This run uses the IHP SG13G2 PDK with a modified .lib file. The gates' delay, capacitance and power values were changed, so the results differ from those of the original IHP SG13G2. The other PDK files (.lef, .gds, wire RC) are unchanged.

`config.mk`:
```
export PLATFORM = ihp-sg13g2
export DESIGN_NAME = bcd_tick_counter
export DESIGN_NICKNAME = d
export VERILOG_FILES = /design/src/rtl/bcd_tick_counter.sv
export SDC_FILE = /design/constraint.sdc
export NUM_CORES = 1
export LEC_CHECK = 0
export BUFFER_PORTS_ARGS = -buffer_cell sg13g2_buf_1
export CORE_AREA = 22 22 145 148
export CTS_BUF_LIST = sg13g2_buf_16
export DETAILED_ROUTE_END_ITERATION = 8
export DIE_AREA = 0 0 167 170
export LIB_FILES = /design/modified/sg13g2_stdcell_typ_1p20V_25C.lib
export SLEW_MARGIN = 5
export SYNTH_ARGS = -nofsm -noshare
export SYNTH_HDL_FRONTEND = slang
export SYNTH_SLANG_ARGS = --single-unit
```
`constraint.sdc`:
```
create_clock -name Clock -period 1.7 [get_ports Clock]
set_input_delay 0.34 -clock Clock [delete_from_list [all_inputs] [get_ports Clock]]
set_output_delay 0.34 -clock Clock [all_outputs]
set_load 0.05 [all_outputs]
```
`src/rtl/bcd_tick_counter.sv`:
```
// Multi-digit BCD event/time counter with a prescaled tick, preload, and a saturate or wrap overflow policy.
// Latency: Load is visible 1 cycle later, and the first tick comes TICK_DIV enabled cycles after a zero prescaler; there is no backpressure, and Enable=0 freezes state.
module bcd_tick_counter #(
    parameter int DIGITS   = 4,
    parameter int TICK_DIV = 50000,
    parameter int SATURATE = 1
) (
    input  logic                  Clock,
    input  logic                  Reset,
    input  logic                  Clear,
    input  logic                  Enable,
    input  logic                  Load,
    input  logic [4*DIGITS-1:0]   LoadValue,
    output logic [4*DIGITS-1:0]   BCD,
    output logic                  Tick,
    output logic                  Overflow,
    output logic                  AllNines
);

    localparam int              PW        = (TICK_DIV > 1) ? $clog2(TICK_DIV) : 1;
    localparam logic [PW-1:0]   PRESC_MAX = PW'(TICK_DIV - 1);

    logic [PW-1:0]          r_presc;
    logic [4*DIGITS-1:0]    r_bcd;
    logic                   r_tick;
    logic                   r_ovf;

    logic                   w_tick_now;
    logic [DIGITS-1:0]      w_is_nine;
    logic [4*DIGITS-1:0]    w_inc_bcd;
    logic [4*DIGITS-1:0]    w_next_bcd;
    logic [4*DIGITS-1:0]    w_load_bcd;

    assign w_tick_now = Enable && (r_presc == PRESC_MAX);

    genvar g;
    generate
        for (g = 0; g < DIGITS; g++) begin : g_digit
            assign w_is_nine[g] = (r_bcd[4*g +: 4] == 4'd9);
            // Out-of-range preload digits are pinned to 9 so digits never leave 0..9.
            assign w_load_bcd[4*g +: 4] = (LoadValue[4*g +: 4] > 4'd9) ? 4'd9 : LoadValue[4*g +: 4];
        end
    endgenerate

    always_comb begin : incr
        logic w_carry;
        w_inc_bcd = r_bcd;
        w_carry   = 1'b1;
        for (int i = 0; i < DIGITS; i++) begin
            if (w_carry) begin
                w_inc_bcd[4*i +: 4] = w_is_nine[i] ? 4'd0 : r_bcd[4*i +: 4] + 4'd1;
            end
            w_carry = w_carry && w_is_nine[i];
        end
    end

    // A plain increment of all-nines already rolls over to zero, so only saturation needs a hold.
    assign w_next_bcd = (AllNines && (SATURATE != 0)) ? r_bcd : w_inc_bcd;

    always_ff @(posedge Clock or posedge Reset) begin
        if (Reset) begin
            r_presc <= '0;
            r_bcd   <= '0;
            r_tick  <= 1'b0;
            r_ovf   <= 1'b0;
        end else if (Clear) begin
            r_presc <= '0;
            r_bcd   <= '0;
            r_tick  <= 1'b0;
            r_ovf   <= 1'b0;
        end else if (Load) begin
            r_presc <= '0;
            r_bcd   <= w_load_bcd;
            r_tick  <= 1'b0;
        end else if (w_tick_now) begin
            r_presc <= '0;
            r_bcd   <= w_next_bcd;
            r_tick  <= 1'b1;
            if (AllNines) begin
                r_ovf <= 1'b1;
            end
        end else begin
            r_tick <= 1'b0;
            if (Enable) begin
                r_presc <= r_presc + PW'(1);
            end
        end
    end

    assign BCD      = r_bcd;
    assign Tick     = r_tick;
    assign Overflow = r_ovf;
    assign AllNines = &w_is_nine;

endmodule
```
`ihp-sg13g2_excerpts/config.mk`:
```
# Some lines of ihp-sg13g2/config.mk
# The design's config.mk overrides what is set with ?=.
export DONT_USE_CELLS += \
sg13g2_lgcp_1 \
sg13g2_sighold \
sg13g2_slgcp_1 \
sg13g2_dfrbp_2
export IO_PLACER_V ?= Metal2
export IO_PLACER_H ?= Metal3
export MIN_ROUTING_LAYER    ?= Metal2
export MAX_ROUTING_LAYER    ?= Metal5
```
`ihp-sg13g2_excerpts/tech.lef`:
```
# Some lines of ihp-sg13g2/lef/sg13g2_tech.lef
LAYER Metal2
  TYPE ROUTING ;
  DIRECTION VERTICAL ;
  PITCH 0.48 ;
  WIDTH 0.20 ;
END Metal2
LAYER Metal3
  TYPE ROUTING ;
  DIRECTION HORIZONTAL ;
  PITCH 0.42 ;
  WIDTH 0.20 ;
END Metal3
LAYER Metal4
  TYPE ROUTING ;
  DIRECTION VERTICAL ;
  PITCH 0.48 ;
  WIDTH 0.20 ;
END Metal4
LAYER Metal5
  TYPE ROUTING ;
  DIRECTION HORIZONTAL ;
  PITCH 0.42 ;
  WIDTH 0.20 ;
END Metal5
# Some lines of ihp-sg13g2/lef/sg13g2_stdcell.lef
SITE CoreSite
  CLASS CORE ;
  SIZE 0.48 BY 3.78 ;
END CoreSite
```
`ihp-sg13g2_excerpts/setRC.tcl`:
```
# Some lines of ihp-sg13g2/setRC.tcl
# kohm/um and pF/um, for estimates until the routed wires are extracted.
set_layer_rc -layer Metal2 -resistance 2.53519E-03 -capacitance 1.69121E-04
set_layer_rc -layer Metal3 -resistance 1.54329E-03 -capacitance 1.82832E-04
set_layer_rc -layer Metal4 -resistance 6.31424E-04 -capacitance 1.66454E-04
set_layer_rc -layer Metal5 -resistance 6.84051E-04 -capacitance 8.57431E-05
set_wire_rc -signal -resistance 2.07259E-03 -capacitance 1.73072E-04
set_wire_rc -clock -resistance 2.48603E-03 -capacitance 1.44812E-04
```
`ihp-sg13g2_excerpts/modified/cells.lib`:
```
/* Modified .lib (not the original IHP SG13G2 values) */
/* An excerpt, not the whole library; the values are the modified ones that the flow read. It holds,
   for a selection of cell families, the type with the most total area after synthesis of run 1.
   Some cells of the worst setup path after synthesis of run 1 are included. Delay tables are given
   for some arcs of that path, cut to the rows and columns near its slews and loads. Where several
   tables fit an arc's edges, the slowest sets its delay; tables that set no delay on this path are
   left out. Further tables are examples, with their first few index points only. Other cells,
   attributes and tables are omitted. */
/* /design/modified/sg13g2_stdcell_typ_1p20V_25C.lib (modified) */
library (sg13g2_stdcell_typ_1p20V_25C) {
  delay_model : table_lookup;
  capacitive_load_unit (1,pf);
  leakage_power_unit : "1pW";
  time_unit : "1ns";
  voltage_unit : "1V";
  input_threshold_pct_fall : 50;
  input_threshold_pct_rise : 50;
  nom_voltage : 1.2;
  output_threshold_pct_fall : 50;
  output_threshold_pct_rise : 50;
  slew_lower_threshold_pct_fall : 20;
  slew_lower_threshold_pct_rise : 20;
  slew_upper_threshold_pct_fall : 80;
  slew_upper_threshold_pct_rise : 80;
  power_lut_template (POWER_7x7ds1) {
    variable_1 : input_transition_time;
    variable_2 : total_output_net_capacitance;
  }
  lu_table_template (TIMING_DELAY_7x7ds1) {
    variable_1 : input_net_transition;
    variable_2 : total_output_net_capacitance;
  }
  power_lut_template (passive_POWER_7x1ds1) {
    variable_1 : input_transition_time;
  }
  cell (sg13g2_a21o_1) {
    area : 12.7008;
    cell_leakage_power : 188.372;
    pin (X) {
      direction : "output";
      function : "((A1*A2)+B1)";
      max_capacitance : 0.3;
    }
    pin (A1) {
      direction : "input";
      capacitance : 0.00304369;
      rise_capacitance : 0.00303518;
      fall_capacitance : 0.00305221;
    }
    pin (A2) {
      direction : "input";
      capacitance : 0.00314422;
      rise_capacitance : 0.00319356;
      fall_capacitance : 0.00309487;
    }
    pin (B1) {
      direction : "input";
      capacitance : 0.00294743;
      rise_capacitance : 0.00301948;
      fall_capacitance : 0.00287539;
    }
  }
  cell (sg13g2_a221oi_1) {
    area : 14.5152;
    pin (Y) {
      direction : "output";
      function : "!((A1*A2)+(B1*B2)+C1)";
      max_capacitance : 0.3;
      timing () {
        related_pin : "A2";
        timing_sense : negative_unate;
        timing_type : combinational;
        when : "(A1 * B1 * !B2 * !C1)";
        cell_rise (TIMING_DELAY_7x7ds1) {
          index_1 ("0.0186, 0.0966");
          index_2 ("0.001, 0.0234, 0.039");
          values ( \
            "0.105573, 0.283268, 0.405403", \
            "0.13251, 0.311325, 0.433644" \
          );
        }
      }
    }
    pin (A1) {
      direction : "input";
      capacitance : 0.00332254;
      rise_capacitance : 0.0032942;
      fall_capacitance : 0.00335087;
    }
    pin (A2) {
      direction : "input";
      capacitance : 0.00336277;
      rise_capacitance : 0.00341685;
      fall_capacitance : 0.00330869;
    }
    pin (B1) {
      direction : "input";
      capacitance : 0.00327547;
      rise_capacitance : 0.00326616;
      fall_capacitance : 0.00328479;
    }
    pin (B2) {
      direction : "input";
      capacitance : 0.00338306;
      rise_capacitance : 0.00345548;
      fall_capacitance : 0.00331065;
    }
    pin (C1) {
      direction : "input";
      capacitance : 0.00319861;
      rise_capacitance : 0.00328537;
      fall_capacitance : 0.00311184;
    }
  }
  cell (sg13g2_and2_1) {
    area : 9.072;
    cell_leakage_power : 107.336;
    pin (X) {
      direction : "output";
      function : "(A*B)";
      max_capacitance : 0.3;
      timing () {
        related_pin : "A";
        timing_sense : positive_unate;
        timing_type : combinational;
        cell_rise (TIMING_DELAY_7x7ds1) {
          index_1 ("0.0186, 0.0966");
          index_2 ("0.001, 0.0234");
          values ( \
            "0.052375, 0.106715", \
            "0.0778049, 0.132914" \
          );
        }
      }
    }
    pin (A) {
      direction : "input";
      capacitance : 0.00216118;
      rise_capacitance : 0.00216271;
      fall_capacitance : 0.00215963;
    }
    pin (B) {
      direction : "input";
      capacitance : 0.0021557;
      rise_capacitance : 0.00220107;
      fall_capacitance : 0.00211033;
    }
  }
  cell (sg13g2_buf_1) {
    area : 7.2576;
    cell_leakage_power : 93.7694;
    pin (X) {
      direction : "output";
      function : "A";
      max_capacitance : 0.3;
      timing () {
        related_pin : "A";
        timing_sense : positive_unate;
        timing_type : combinational;
        cell_rise (TIMING_DELAY_7x7ds1) {
          index_1 ("0.0186, 0.0966, 0.174");
          index_2 ("0.001, 0.0234, 0.039");
          values ( \
            "0.0501979, 0.116468, 0.16048", \
            "0.083804, 0.15072, 0.194804", \
            "0.104826, 0.172487, 0.216486" \
          );
        }
      }
    }
    pin (A) {
      direction : "input";
      capacitance : 0.00178808;
      rise_capacitance : 0.00181126;
      fall_capacitance : 0.0017649;
    }
  }
  cell (sg13g2_dfrbpq_1) {
    area : 48.9888;
    cell_leakage_power : 484.99;
    pin (Q) {
      direction : "output";
      function : "IQ";
      max_capacitance : 0.3;
      timing () {
        related_pin : "CLK";
        timing_sense : non_unate;
        timing_type : rising_edge;
        cell_rise (TIMING_DELAY_7x7ds1) {
          index_1 ("0.0186, 0.0966");
          index_2 ("0.039, 0.0648");
          values ( \
            "0.299305, 0.380518", \
            "0.342541, 0.42335" \
          );
        }
      }
    }
    pin (CLK) {
      direction : "input";
      capacitance : 0.00279738;
      rise_capacitance : 0.00299904;
      fall_capacitance : 0.0025621;
      internal_power () {
        rise_power (passive_POWER_7x1ds1) {
          index_1 ("0.0186, 0.0966, 0.174");
          values ( \
            "0.0201052, 0.0194021, 0.0194502" \
          );
        }
      }
    }
    pin (D) {
      direction : "input";
      capacitance : 0.00143382;
      rise_capacitance : 0.00142363;
      fall_capacitance : 0.00144402;
    }
    pin (RESET_B) {
      direction : "input";
      capacitance : 0.00513753;
      rise_capacitance : 0.00514756;
      fall_capacitance : 0.00512916;
    }
    ff (IQ,IQN) {
      clear : "RESET_B'";
      clocked_on : "CLK";
      next_state : "D";
    }
  }
  cell (sg13g2_inv_1) {
    area : 5.4432;
    cell_leakage_power : 83.1642;
    pin (Y) {
      direction : "output";
      function : "!(A)";
      max_capacitance : 0.3;
      timing () {
        related_pin : "A";
        timing_sense : negative_unate;
        timing_type : combinational;
        cell_fall (TIMING_DELAY_7x7ds1) {
          index_1 ("0.0966, 0.174, 0.3294");
          index_2 ("0.001, 0.0234, 0.039");
          values ( \
            "0.0392874, 0.116671, 0.153927", \
            "0.0499027, 0.150376, 0.19421", \
            "0.0633284, 0.200812, 0.257358" \
          );
        }
      }
    }
    pin (A) {
      direction : "input";
      capacitance : 0.00243733;
      rise_capacitance : 0.00248132;
      fall_capacitance : 0.00239335;
    }
  }
  cell (sg13g2_mux2_1) {
    area : 18.144;
    cell_leakage_power : 290.68;
    pin (X) {
      direction : "output";
      function : "(!S*A0)+(S*A1)";
      max_capacitance : 0.3;
      timing () {
        related_pin : "A0";
        timing_sense : positive_unate;
        timing_type : combinational;
        cell_rise (TIMING_DELAY_7x7ds1) {
          index_1 ("0.0186, 0.0966");
          index_2 ("0.001, 0.0234");
          values ( \
            "0.0505456, 0.0957274", \
            "0.0732667, 0.118661" \
          );
        }
      }
    }
    pin (A0) {
      direction : "input";
      capacitance : 0.00300299;
      rise_capacitance : 0.00304885;
      fall_capacitance : 0.00295713;
    }
    pin (A1) {
      direction : "input";
      capacitance : 0.00311538;
      rise_capacitance : 0.00316105;
      fall_capacitance : 0.00306971;
    }
    pin (S) {
      direction : "input";
      capacitance : 0.00545433;
      rise_capacitance : 0.00550432;
      fall_capacitance : 0.00540435;
    }
  }
  cell (sg13g2_nand2_1) {
    area : 7.2576;
    cell_leakage_power : 120.243;
    pin (Y) {
      direction : "output";
      function : "!(A*B)";
      max_capacitance : 0.3;
    }
    pin (A) {
      direction : "input";
      capacitance : 0.00256848;
      rise_capacitance : 0.0026056;
      fall_capacitance : 0.00253136;
    }
    pin (B) {
      direction : "input";
      capacitance : 0.00265053;
      rise_capacitance : 0.00275547;
      fall_capacitance : 0.00254558;
    }
  }
  cell (sg13g2_nand3_1) {
    area : 9.072;
    pin (Y) {
      direction : "output";
      function : "!(A*B*C)";
      max_capacitance : 0.3;
      timing () {
        related_pin : "C";
        timing_sense : negative_unate;
        timing_type : combinational;
        cell_fall (TIMING_DELAY_7x7ds1) {
          index_1 ("0.0966, 0.174, 0.3294");
          index_2 ("0.001, 0.0234, 0.039");
          values ( \
            "0.0646565, 0.174535, 0.247409", \
            "0.0779134, 0.195143, 0.268977", \
            "0.0961342, 0.230435, 0.308522" \
          );
        }
      }
    }
    pin (A) {
      direction : "input";
      capacitance : 0.002563;
      rise_capacitance : 0.00259501;
      fall_capacitance : 0.00253098;
    }
    pin (B) {
      direction : "input";
      capacitance : 0.00267845;
      rise_capacitance : 0.00277227;
      fall_capacitance : 0.00258462;
    }
    pin (C) {
      direction : "input";
      capacitance : 0.00265146;
      rise_capacitance : 0.00275922;
      fall_capacitance : 0.0025437;
    }
  }
  cell (sg13g2_nor2_1) {
    area : 7.2576;
    cell_leakage_power : 71.3142;
    pin (Y) {
      direction : "output";
      function : "!(A+B)";
      max_capacitance : 0.3;
      internal_power () {
        related_pin : "B";
        rise_power (POWER_7x7ds1) {
          index_1 ("0.0186, 0.0966");
          index_2 ("0.001, 0.0234, 0.039");
          values ( \
            "0.00227585, 0.00270153, 0.00270408", \
            "0.00219086, 0.00244346, 0.00247965" \
          );
        }
      }
    }
    pin (A) {
      direction : "input";
      capacitance : 0.00252376;
      rise_capacitance : 0.00250011;
      fall_capacitance : 0.00254742;
    }
    pin (B) {
      direction : "input";
      capacitance : 0.00242282;
      rise_capacitance : 0.002484;
      fall_capacitance : 0.00236163;
    }
  }
  cell (sg13g2_nor3_2) {
    area : 16.3296;
    pin (Y) {
      direction : "output";
      function : "!(A+B+C)";
      max_capacitance : 0.6;
      timing () {
        related_pin : "C";
        timing_sense : negative_unate;
        timing_type : combinational;
        cell_fall (TIMING_DELAY_7x7ds1) {
          index_1 ("0.0186, 0.0966, 0.174");
          index_2 ("0.001, 0.0468");
          values ( \
            "0.0192859, 0.0660341", \
            "0.0381836, 0.106886", \
            "0.0478637, 0.137453" \
          );
        }
      }
    }
    pin (A) {
      direction : "input";
      capacitance : 0.00478054;
      rise_capacitance : 0.00472595;
      fall_capacitance : 0.00483514;
    }
    pin (B) {
      direction : "input";
      capacitance : 0.00477399;
      rise_capacitance : 0.00477262;
      fall_capacitance : 0.00477536;
    }
    pin (C) {
      direction : "input";
      capacitance : 0.00462464;
      rise_capacitance : 0.00476681;
      fall_capacitance : 0.00448245;
    }
  }
  cell (sg13g2_o21ai_1) {
    area : 9.072;
    cell_leakage_power : 92.4472;
    pin (Y) {
      direction : "output";
      function : "!((A1+A2)*B1)";
      max_capacitance : 0.3;
      timing () {
        related_pin : "A1";
        timing_sense : negative_unate;
        timing_type : combinational;
        cell_rise (TIMING_DELAY_7x7ds1) {
          index_1 ("0.0186, 0.0966");
          index_2 ("0.001, 0.0234");
          values ( \
            "0.0695152, 0.232572", \
            "0.0991622, 0.266273" \
          );
        }
      }
    }
    pin (A1) {
      direction : "input";
      capacitance : 0.00266352;
      rise_capacitance : 0.0027367;
      fall_capacitance : 0.00259035;
    }
    pin (A2) {
      direction : "input";
      capacitance : 0.00263907;
      rise_capacitance : 0.00278676;
      fall_capacitance : 0.00249139;
    }
    pin (B1) {
      direction : "input";
      capacitance : 0.00253561;
      rise_capacitance : 0.0026067;
      fall_capacitance : 0.00246452;
    }
  }
  cell (sg13g2_or4_1) {
    area : 14.5152;
    cell_leakage_power : 125.35;
    pin (X) {
      direction : "output";
      function : "(A+B+C+D)";
      max_capacitance : 0.3;
      timing () {
        related_pin : "A";
        timing_sense : positive_unate;
        timing_type : combinational;
        cell_rise (TIMING_DELAY_7x7ds1) {
          index_1 ("0.0186, 0.0966, 0.174");
          index_2 ("0.001, 0.0234");
          values ( \
            "0.064848, 0.131703", \
            "0.106205, 0.172913", \
            "0.134783, 0.202677" \
          );
        }
      }
    }
    pin (A) {
      direction : "input";
      capacitance : 0.00227731;
      rise_capacitance : 0.0022889;
      fall_capacitance : 0.00226572;
    }
    pin (B) {
      direction : "input";
      capacitance : 0.00219749;
      rise_capacitance : 0.00222838;
      fall_capacitance : 0.00216661;
    }
    pin (C) {
      direction : "input";
      capacitance : 0.00216866;
      rise_capacitance : 0.00221353;
      fall_capacitance : 0.00212381;
    }
    pin (D) {
      direction : "input";
      capacitance : 0.00209642;
      rise_capacitance : 0.00218818;
      fall_capacitance : 0.00200465;
    }
  }
  cell (sg13g2_xnor2_1) {
    area : 14.5152;
    cell_leakage_power : 280.464;
    pin (Y) {
      direction : "output";
      function : "!(A^B)";
      max_capacitance : 0.3;
      timing () {
        related_pin : "B";
        timing_sense : positive_unate;
        timing_type : combinational;
        when : "A";
        cell_fall (TIMING_DELAY_7x7ds1) {
          index_1 ("0.0186, 0.0966");
          index_2 ("0.001, 0.0234");
          values ( \
            "0.0553937, 0.125656", \
            "0.0800477, 0.152168" \
          );
        }
      }
      internal_power () {
        related_pin : "B";
        rise_power (POWER_7x7ds1) {
          index_1 ("0.0186, 0.0966, 0.174");
          index_2 ("0.001, 0.0234, 0.039");
          values ( \
            "0.0140797, 0.0140212, 0.0137018", \
            "0.0134829, 0.013762, 0.0136942", \
            "0.0134928, 0.0137866, 0.0136893" \
          );
        }
      }
    }
    pin (A) {
      direction : "input";
      capacitance : 0.00550935;
      rise_capacitance : 0.00554188;
      fall_capacitance : 0.00547683;
    }
    pin (B) {
      direction : "input";
      capacitance : 0.00498654;
      rise_capacitance : 0.00500742;
      fall_capacitance : 0.00496567;
    }
  }
}
```
The following results are with the modified .lib, not the original.
* Use of the excerpt's cells after synthesis of run 1
** Cells by type
- dfrbpq_1 :: number 34, total area 1665.6 um2
- nor2_1 :: number 30, total area 217.7 um2
- xnor2_1 :: number 11, total area 159.7 um2
- o21ai_1 :: number 17, total area 154.2 um2
- nand2_1 :: number 18, total area 130.6 um2
- a21o_1 :: number 9, total area 114.3 um2
- nand3_1 :: number 12, total area 108.9 um2
- inv_1 :: number 17, total area 92.5 um2
- and2_1 :: number 8, total area 72.6 um2
- mux2_1 :: number 3, total area 54.4 um2
- buf_1 :: number 7, total area 50.8 um2
- a221oi_1 :: number 3, total area 43.5 um2
- or4_1 :: number 2, total area 29.0 um2
- nor3_2 :: number 1, total area 16.3 um2
- other types (16) :: number 69, total area 796.3 um2
- total :: number 241, total area 3706.6 um2

* Cell delays on the worst setup path before layout of run 1
Ideal clock, no wire load.
** Start of the path
- Path kind :: flip-flop to flip-flop
- Clock arrival at the launching flip-flop :: 0.0000 ns
** Arc by arc
- dfrbpq_1 :: timing arc CLK -> Q, transitions rise -> rise, slew at the input 0.0000 ns, fanout 6, output load 0.0628 pF, cell delay 0.3642 ns
- inv_1 :: timing arc A -> Y, transitions rise -> fall, slew at the input 0.2952 ns, fanout 2, output load 0.0074 pF, cell delay 0.0971 ns
- nor4_2 :: timing arc A -> Y, transitions fall -> rise, slew at the input 0.0734 ns, fanout 4, output load 0.0114 pF, cell delay 0.1688 ns
- nand3_1 :: timing arc C -> Y, transitions rise -> fall, slew at the input 0.1542 ns, fanout 5, output load 0.0144 pF, cell delay 0.1438 ns
- inv_2 :: timing arc A -> Y, transitions fall -> rise, slew at the input 0.1152 ns, fanout 4, output load 0.0603 pF, cell delay 0.1532 ns
- nor3_2 :: timing arc C -> Y, transitions rise -> fall, slew at the input 0.1371 ns, fanout 4, output load 0.0128 pF, cell delay 0.0637 ns
- xnor2_1 :: timing arc B -> Y, transitions fall -> fall, slew at the input 0.0438 ns, fanout 1, output load 0.0033 pF, cell delay 0.0707 ns
- a221oi_1 :: timing arc A2 -> Y, transitions fall -> rise, slew at the input 0.0550 ns, fanout 1, output load 0.0014 pF, cell delay 0.1215 ns
** At the end point
- Arrival time :: 1.1829 ns
- Data required time :: 1.5476 ns
- Slack :: 0.3647 ns

The following results are with the modified .lib, not the original.
==> flow_summary_export.csv, run 1 <==
group,metric,value,unit
outcome,outcome,"complete, no violations",
layout,final_layout_size_suffix_gt1_share,5.00,%
clock_network,clk_latency,0.15,ns
yosys,syn_nets,262,
sta,fin_crit,1.56,ns
clock_network,cts_resized,0,
detailed_routing,vias,1841,
sta,finClkSkew,0.00173,ns
placement,io_buffer_count,39,
pwr,ir_drop,8060,uV
setup_path,ff2ff_path_depth,7,
detailed_routing,routed_wl,7530,microns
layout,num-fill-cells,1043,
sta,worst_slew_pin_slew,0.249,ns
pwr,clkPwrFrac,38.0,%
die,dieArea,28400,sq um
sta,timing.hold.ws,0.306,ns
clock_network,cts_tree,"built",
clock_network,cts_buffers,9,
clock_network,cts_setup_buffers,0,
detailed_routing,wl_per_cell,25.1,microns
die,die_h,170,microns
global_routing,grt_pass1_wl,11800,microns
yosys,ys_ff_latch,34,
detailed_routing,ant_nets,0,
setup_path,critPathLaunchType,"register",
placement,place_congestion,0.531,
placement,hpwl,6000,microns
sta,timing.final.crit_share,91.6,%
setup_path,required,1.36,ns
die,initial_core_util,24.2,%
sta,fanout_violations,0,
yosys,ys_seq_area_share,44.9,%
clock_network,cts_hold_buffers,0,
min_path,holdPathEnd,"r_presc[15]",
pwr,power.total,3.54,mW
sta,fmax,642,MHz
pwr,switching_share,10.3,%
pwr,pwr-share-comb,4.5,%
setup_path,critical_path.max_fanout,6,
min_path,hold_depth,2,
die,num_tap_cells,0,
detailed_routing,dr.pass1.iters,4,
pwr,power_leakage,639,nW
sta,slew_violations,0,
sta,hold_viol,0,
layout,multiInputGateArea,1870,sq um
layout,n_antenna_cell,0,
setup_path,cp.arrival,1.22,ns
detailed_routing,drtIter0Drc,94,
min_path,min_path_type,"register to register",
pwr,p_switching,0.363,mW
sta,tns,0,ns
die,rows,33,
pwr,powerDensity,796,nW/um^2
layout,regArea,1670,sq um
yosys,synth.distinct_cells,30,
sta,setup_viol,0,
yosys,postSynthCellCount,241,
min_path,worstHoldStart,"r_presc[15]",
layout,nets,317,
pwr,seq_power_share,57.5,%
clock_network,htree_levels,3,
yosys,syn_area,3710,sq um
clock_network,clock-sinks,34,
clock_network,clock-root-buffer,"buf_16",
yosys,avgSynthCellArea,15.4,sq um
clock_network,clk_path_buf_depth,2,
die,core_area,15300,sq um
global_routing,grt_pass1_vias,1899,
sta,rsz0062_at_grt,"no",
layout,area_growth,20.1,%
global_routing,antenna_found_initial,0,
sta,slew_headroom,90.1,%
die,io_pins,40,
detailed_routing,drcViolationCount,0,
global_routing,track_usage,3.69,%
pwr,p_int,3.18,mW
yosys,yosys_warnings,1,
setup_path,critPathCaptureType,"output pin",
global_routing,grt_max_degree,9,
setup_path,regToRegSetupSlack,0.44,ns
global_routing,grt_overflow,0,
clock_network,path_clk_slew,0.02,ns
flow_run,drv_cap,0,
detailed_routing,viasPerCell,6.14,
setup_path,r2r-start,"r_presc[6]",
setup_path,setup.worst_path.class,"register to output pin",
setup_path,r2r_end,"BCD[13]",
die,chipWidth,167,microns
cell usage after synthesis:
| library cell | number | area share [%] |
|---|---|---|
| dfrbpq_1 | 34 | 45 |
| nor2_1 | 30 | 5.9 |
| nand2_1 | 18 | 3.5 |
| inv_1 | 17 | 2.5 |
| o21ai_1 | 17 | 4.2 |
| nand3_1 | 12 | 2.9 |
| xnor2_1 | 11 | 4.3 |
| a21oi_1 | 10 | 2.4 |
| a21o_1 | 9 | 3.1 |
| nand2b_1 | 9 | 2.2 |
| xor2_1 | 9 | 3.5 |
| and2_1 | 8 | 2.0 |
| buf_1 | 7 | 1.4 |
| nand4_1 | 6 | 1.8 |
| a22oi_1 | 5 | 1.5 |
| and3_1 | 5 | 1.7 |
| nor3_1 | 5 | 1.2 |
| nor4_1 | 5 | 1.5 |
| and4_1 | 4 | 1.6 |
| a221oi_1 | 3 | 1.2 |
| mux2_1 | 3 | 1.5 |
| nand3b_1 | 2 | 0.69 |
| nor2b_1 | 2 | 0.49 |
| nor4_2 | 2 | 1.2 |
| or2_1 | 2 | 0.49 |
| or4_1 | 2 | 0.78 |
| and4_2 | 1 | 0.44 |
| buf_8 | 1 | 0.64 |
| inv_2 | 1 | 0.20 |
| nor3_2 | 1 | 0.44 |
worst max-delay path: stages (launching register included):
cell and delay, ns:
dfrbpq_1 0.26, inv_1 0.08, nor4_2 0.23, nand3_1 0.18
inv_2 0.08, buf_1 0.24
state kept, by name (all words and copies together) (netlist names):
register  cells
BCD          16
Overflow      1
Tick          1
r_presc      16
through the flow:
stage | worst slack [ns] | utilization [%] | cell area (sq um) | std cells
final | 0.143 | 29.0 | 4450 | 300
after global routing | 0.0358 | 29.0 | 4450 | 300
after CTS | 0.144 | 29.0 | 4450 | 300
after detailed placement | 0.317 | 26.2 | 4010 | 285
after global placement | 0.326 | 26.2 | 4010 | 285
after floorplan | 0.365 | - | 3710 | 241
layout make-up:
class,instances,area share (%)
Clock buffer,9,9.17
Clock inverter,6,0.733
Inverter,18,2.24
Multi-Input combinational cell,181,41.9
Sequential cell,34,37.4
Timing Repair Buffer,52,8.52
layer usage:
layer	wire (microns)	global-route usage (%)
Metal5	24	0
Metal4	174	0.0325
Metal2	3940	9.29
Metal3	3390	5.86
power groups by stage:
stage,clock network (mW),logic [mW],registers [mW]
final,1.35,0.159,2.04
after global routing,1.41,0.173,2.04
after CTS,1.37,0.161,2.03
after detailed placement,0,0.160,2.05
after global placement,0,0.159,2.05
after floorplan,0,0.0767,2.08
logic make-up (layout without fill, tap and decap cells):
| group | after synthesis | in the layout | synth area share (%) |
|---|---|---|---|
| multiplexers | 3 | 3 | 1.47 |
| flip-flops | 34 | 34 | 44.9 |
| buffers and inverters | 26 | 85 | 4.70 |
| AND/OR/NAND/NOR | 114 | 114 | 28.7 |
| AO/OA/AOI/OAI | 44 | 44 | 12.3 |
| XOR/XNOR | 20 | 20 | 7.83 |
worst max path at each step:
stage	from	slack, ns	end	cells past startpoint
after floorplan	BCD[12]	0.36	BCD[8]	7
after global placement	BCD[12]	0.33	AllNines	5
after detailed placement	Enable	0.32	BCD[13]	8
after CTS	BCD[12]	0.14	AllNines	5
after global routing	BCD[12]	0.04	AllNines	5
final	BCD[12]	0.14	AllNines	5
layout by cell type, fill, tap and decap left out, types with 10 or more instances in the layout:
master	synthesis	layout
dfrbpq_1	34	34
buf_1	7	51
inv_1	17	23
a21oi_1	10	10
nor2_1	30	30
xnor2_1	11	11
nand2_1	18	18
o21ai_1	17	17
nand3_1	12	12
Note: power is estimated with default switching activity, not from simulation.
==> inputs of run 2 (changes only) <==
==> constraint.sdc (replaced) <==
create_clock -name Clock -period 1.9 [get_ports Clock]
set_input_delay 0.38 -clock Clock [delete_from_list [all_inputs] [get_ports Clock]]
set_output_delay 0.38 -clock Clock [all_outputs]
set_load 0.05 [all_outputs]
The following results are with the modified .lib, not the original.
==> flow_summary_export.csv, run 2 (synthesis gave the netlist of run 1 again) <==
group,metric,value,unit
global_routing,antenna_found_initial,0,
sta,timing.hold.ws,0.303,ns
detailed_routing,ant_nets,0,
sta,rsz0062_at_grt,"no",
layout,num-fill-cells,1039,
placement,hpwl,5990,microns
sta,fin_crit,1.58,ns
sta,setup_viol,0,
min_path,holdPathEnd,"r_presc[15]",
sta,slew_violations,0,
clock_network,clock-sinks,34,
detailed_routing,vias,1844,
layout,instances_no_fill,298,
global_routing,grt_overflow,0,
placement,place_congestion,0.529,
die,rows,33,
setup_path,setup.worst_path.class,"register to output pin",
setup_path,r2r-start,"r_presc[6]",
min_path,worstHoldStart,"r_presc[15]",
sta,worst_slew_pin_slew,0.250,ns
outcome,outcome,"complete, no violations",
layout,n_antenna_cell,0,
global_routing,grt_pass1_vias,1919,
die,num_tap_cells,0,
setup_path,critical_path.max_fanout,6,
detailed_routing,wl_metal3,3400,microns
detailed_routing,drtIter0Drc,109,
die,initial_core_util,24.2,%
sta,finClkSkew,0.00122,ns
layout,mostFrequentLayoutCell,"buf_1",
layout,final_area,4440,sq um
pwr,power.total,3.17,mW
layout,nets,315,
clock_network,cts_buffers,9,
die,dieArea,28400,sq um
sta,hold_viol,0,
die,core_area,15300,sq um
clock_network,htree_levels,3,
setup_path,ff2ff_path_depth,7,
global_routing,grt_max_degree,9,
pwr,power_leakage,640,nW
layout,final_layout_size_suffix_gt1_share,5.03,%
pwr,ir_drop,12200,uV
layout,mostFrequentLayoutCells,"buf_1, dfrbpq_1, nor2_1",
setup_path,regToRegSetupSlack,0.56,ns
detailed_routing,wl_metal2,3900,microns
clock_network,path_clk_slew,0.02,ns
detailed_routing,drcViolationCount,0,
detailed_routing,wl_metal4,139,microns
setup_path,critPathSlowestCell,"dfrbpq_1",
clock_network,cts_tree,"built",
detailed_routing,routed_wl,7440,microns
setup_path,required,1.52,ns
placement,dp_cells,283,
detailed_routing,dr.pass1.iters,4,
clock_network,cts_setup_buffers,0,
setup_path,r2r_end,"BCD[5]",
die,io_pins,40,
pwr,powerDensity,715,nW/um^2
die,chipWidth,167,microns
setup_path,critPathLaunchType,"register",
setup_path,worstPathCellList,"inv_1, nor4_2, nand3_1, inv_2, buf_1",
detailed_routing,viasPerCell,6.19,
sta,fanout_violations,0,
sta,tns,0,ns
setup_path,cp.arrival,1.20,ns
setup_path,critPathCaptureType,"output pin",
detailed_routing,wl_per_cell,24.9,microns
min_path,hold_depth,2,
flow_run,drv_cap,0,
clock_network,cts_resized,0,
placement,place_area,4000,sq um
clock_network,clock-root-buffer,"buf_16",
placement,io_buffer_count,39,
layout,area_growth,19.7,%
sta,fmax,633,MHz
clock_network,clk_latency,0.15,ns
die,die_h,170,microns
global_routing,grt_pass1_wl,11900,microns
min_path,min_path_type,"register to register",
global_routing,track_usage,3.69,%
clock_network,cts_hold_buffers,0,
setup_path,slowest_delay,0.25,ns
sta,slew_headroom,90.0,%
clock_network,clk_path_buf_depth,2,
sta,timing.final.crit_share,83.2,%
## run 2: metal layers
layer / share of wire (%) / track usage, %
Metal3: 46 / 5.80
Metal5: 0 / 0
Metal2: 52 / 9.43
Metal4: 1.9 / 0
## run 2: stage by stage
stage          worst slack, ns  utilization, %
2_1_floorplan            0.565               -
3_3_place_gp             0.433            26.1
3_5_place_dp             0.383            26.1
4_1_cts                  0.311            29.0
5_1_grt                  0.205            29.0
6_report                 0.320            29.0
## run 2: worst max path at each step
stage	startpoint	cells after the start	slack [ns]	end
finish	BCD[12]	5	0.32	AllNines
global route	BCD[12]	5	0.20	AllNines
CTS	BCD[12]	5	0.31	AllNines
detailed placement	Enable	8	0.38	BCD[5]
global placement	Enable	8	0.43	BCD[5]
floorplan	BCD[12]	7	0.56	BCD[8]
## run 2: area by class of cell
type                       instances  area [sq um]  area share [%]
inverter                          18          99.8            2.25
sequential                        34          1670            37.5
timing repair buffer              50           365            8.22
clock buffer                       9           408            9.20
multi-input combinational        181          1870            42.1
clock inverter                     6          32.7           0.736
## run 2: power by group
| part | switching, mW | internal, mW |
|---|---|---|
| logic | 0.0829 | 0.0585 |
| registers | 0.0140 | 1.81 |
| clock network | 0.234 | 0.978 |
## run 2: critical path, delay by kind of cell (launching register included)
family | cells | cell delay (ns)
buf+inv | 3 | 0.39
flops | 1 | 0.25
simple gates | 2 | 0.40
==> inputs of run 3 (changes only) <==
==> constraint.sdc (replaced) <==
create_clock -name Clock -period 1.4 [get_ports Clock]
set_input_delay 0.28 -clock Clock [delete_from_list [all_inputs] [get_ports Clock]]
set_output_delay 0.28 -clock Clock [all_outputs]
set_load 0.05 [all_outputs]
The following results are with the modified .lib, not the original.
==> flow_summary_export.csv, run 3 (synthesis gave the netlist of run 1 again) <==
group,metric,value,unit
clock_network,cts_resized,0,
sta,worst_slew_pin_slew,0.248,ns
die,core_area,15300,sq um
clock_network,htree_levels,3,
pwr,ir_drop,10400,uV
outcome,outcome,"complete, no violations",
clock_network,clk_path_buf_depth,2,
global_routing,grt_pass1_vias,1967,
setup_path,required,1.12,ns
clock_network,cts_hold_buffers,0,
clock_network,clock-root-buffer,"buf_16",
die,initial_core_util,24.2,%
setup_path,cp.arrival,1.01,ns
layout,nets,321,
clock_network,clk_latency,0.15,ns
sta,slew_violations,0,
detailed_routing,wl_metal3,3530,microns
detailed_routing,viasPerCell,6.14,
flow_run,drv_cap,0,
die,chipWidth,167,microns
layout,mostFrequentLayoutCell,"buf_1",
die,io_pins,40,
detailed_routing,wl_metal4,144,microns
global_routing,track_usage,3.78,%
die,dieArea,28400,sq um
layout,regArea,1670,sq um
global_routing,grt_max_degree,9,
detailed_routing,wl_metal2,3960,microns
sta,slew_headroom,90.1,%
pwr,power_leakage,639,nW
setup_path,critPathSlowestCell,"dfrbpq_1",
sta,timing.hold.ws,0.301,ns
clock_network,cts_buffers,9,
sta,fin_crit,1.29,ns
layout,area_growth,21.0,%
setup_path,worstPathCellList,"nand2b_1, nor4_1, nand3_1, inv_2, buf_2",
clock_network,path_clk_slew,0.02,ns
sta,setup_viol,0,
clock_network,cts_tree,"built",
placement,hpwl,6040,microns
sta,fanout_violations,0,
sta,hold_viol,0,
layout,n_antenna_cell,0,
sta,rsz0062_at_grt,"no",
layout,mostFrequentLayoutCells,"buf_1, dfrbpq_1, nor2_1",
detailed_routing,routed_wl,7630,microns
die,rows,33,
detailed_routing,ant_nets,0,
detailed_routing,wl_per_cell,25.1,microns
detailed_routing,vias,1867,
setup_path,critical_path.max_fanout,4,
sta,tns,0,ns
setup_path,slowest_delay,0.25,ns
die,die_h,170,microns
pwr,powerDensity,963,nW/um^2
die,num_tap_cells,0,
layout,num-fill-cells,1038,
global_routing,grt_pass1_wl,12300,microns
sta,finClkSkew,0.00296,ns
detailed_routing,dr.pass1.iters,4,
setup_path,critPathCaptureType,"output pin",
placement,io_buffer_count,39,
detailed_routing,drtIter0Drc,77,
placement,place_congestion,0.531,
min_path,min_path_type,"register to register",
clock_network,clock-sinks,34,
detailed_routing,drcViolationCount,0,
global_routing,antenna_found_initial,0,
layout,final_layout_size_suffix_gt1_share,5.59,%
setup_path,critPathLaunchType,"register",
clock_network,cts_setup_buffers,0,
sta,fmax,774,MHz
setup_path,setup.worst_path.class,"register to output pin",
global_routing,grt_overflow,0,
sta,timing.final.crit_share,92.3,%
layout,multiInputGateArea,1870,sq um
run 3: power by group:
part | internal, mW | switching, mW
Combinational | 0.0832 | 0.118
Clock | 1.33 | 0.323
Sequential | 2.45 | 0.0156
Total | 3.86 | 0.456
run 3: path summary, 6_finish.rpt:
kind	to	startpoint	slack (ns)	depth (start not counted)
min in group asynchronous	r_presc[10]	Reset	0.50	2
hold / removal	r_presc[15]	r_presc[15]	0.30	2
hold reg to reg	r_presc[15]	r_presc[15]	0.30	2
setup / recovery	AllNines	BCD[3]	0.11	5
setup reg to reg	BCD[5]	r_presc[6]	0.16	6
max in group asynchronous	BCD[6]	Reset	0.58	3
run 3: metrics by stage:
step                std cells  power, mW  util, %  area (sq um)  setup WS, ns
CTS                       304       4.34     29.2          4480        0.0658
global placement          289       2.68     26.4          4040         0.198
global route              304       4.40     29.3          4490        0.0472
detailed placement        289       2.69     26.4          4040         0.144
finish                    304       4.32     29.3          4490         0.107
floorplan                 241       2.61        -          3710        0.0647
run 3: layer usage:
layer   global-route usage (%)  share of wire (%)  vias up
Metal1                       -                  -      988
Metal3                    6.15                 46       29
Metal4                  0.0812                1.9        0
Metal5                       0                  0        -
Metal2                    9.29                 52      850
run 3: layout make-up:
type | count | area share (%)
flip-flops and latches | 34 | 37.1
clock inverters | 6 | 0.728
repair buffers | 56 | 9.18
clock buffers | 9 | 9.10
multi-input cells | 181 | 41.6
inverters | 18 | 2.22
run 3: worst max-delay path, delay by kind of cell (launching register included):
family / cells / cell delay (ns)
simple gates: 3 / 0.37
flops: 1 / 0.25
buf+inv: 2 / 0.24
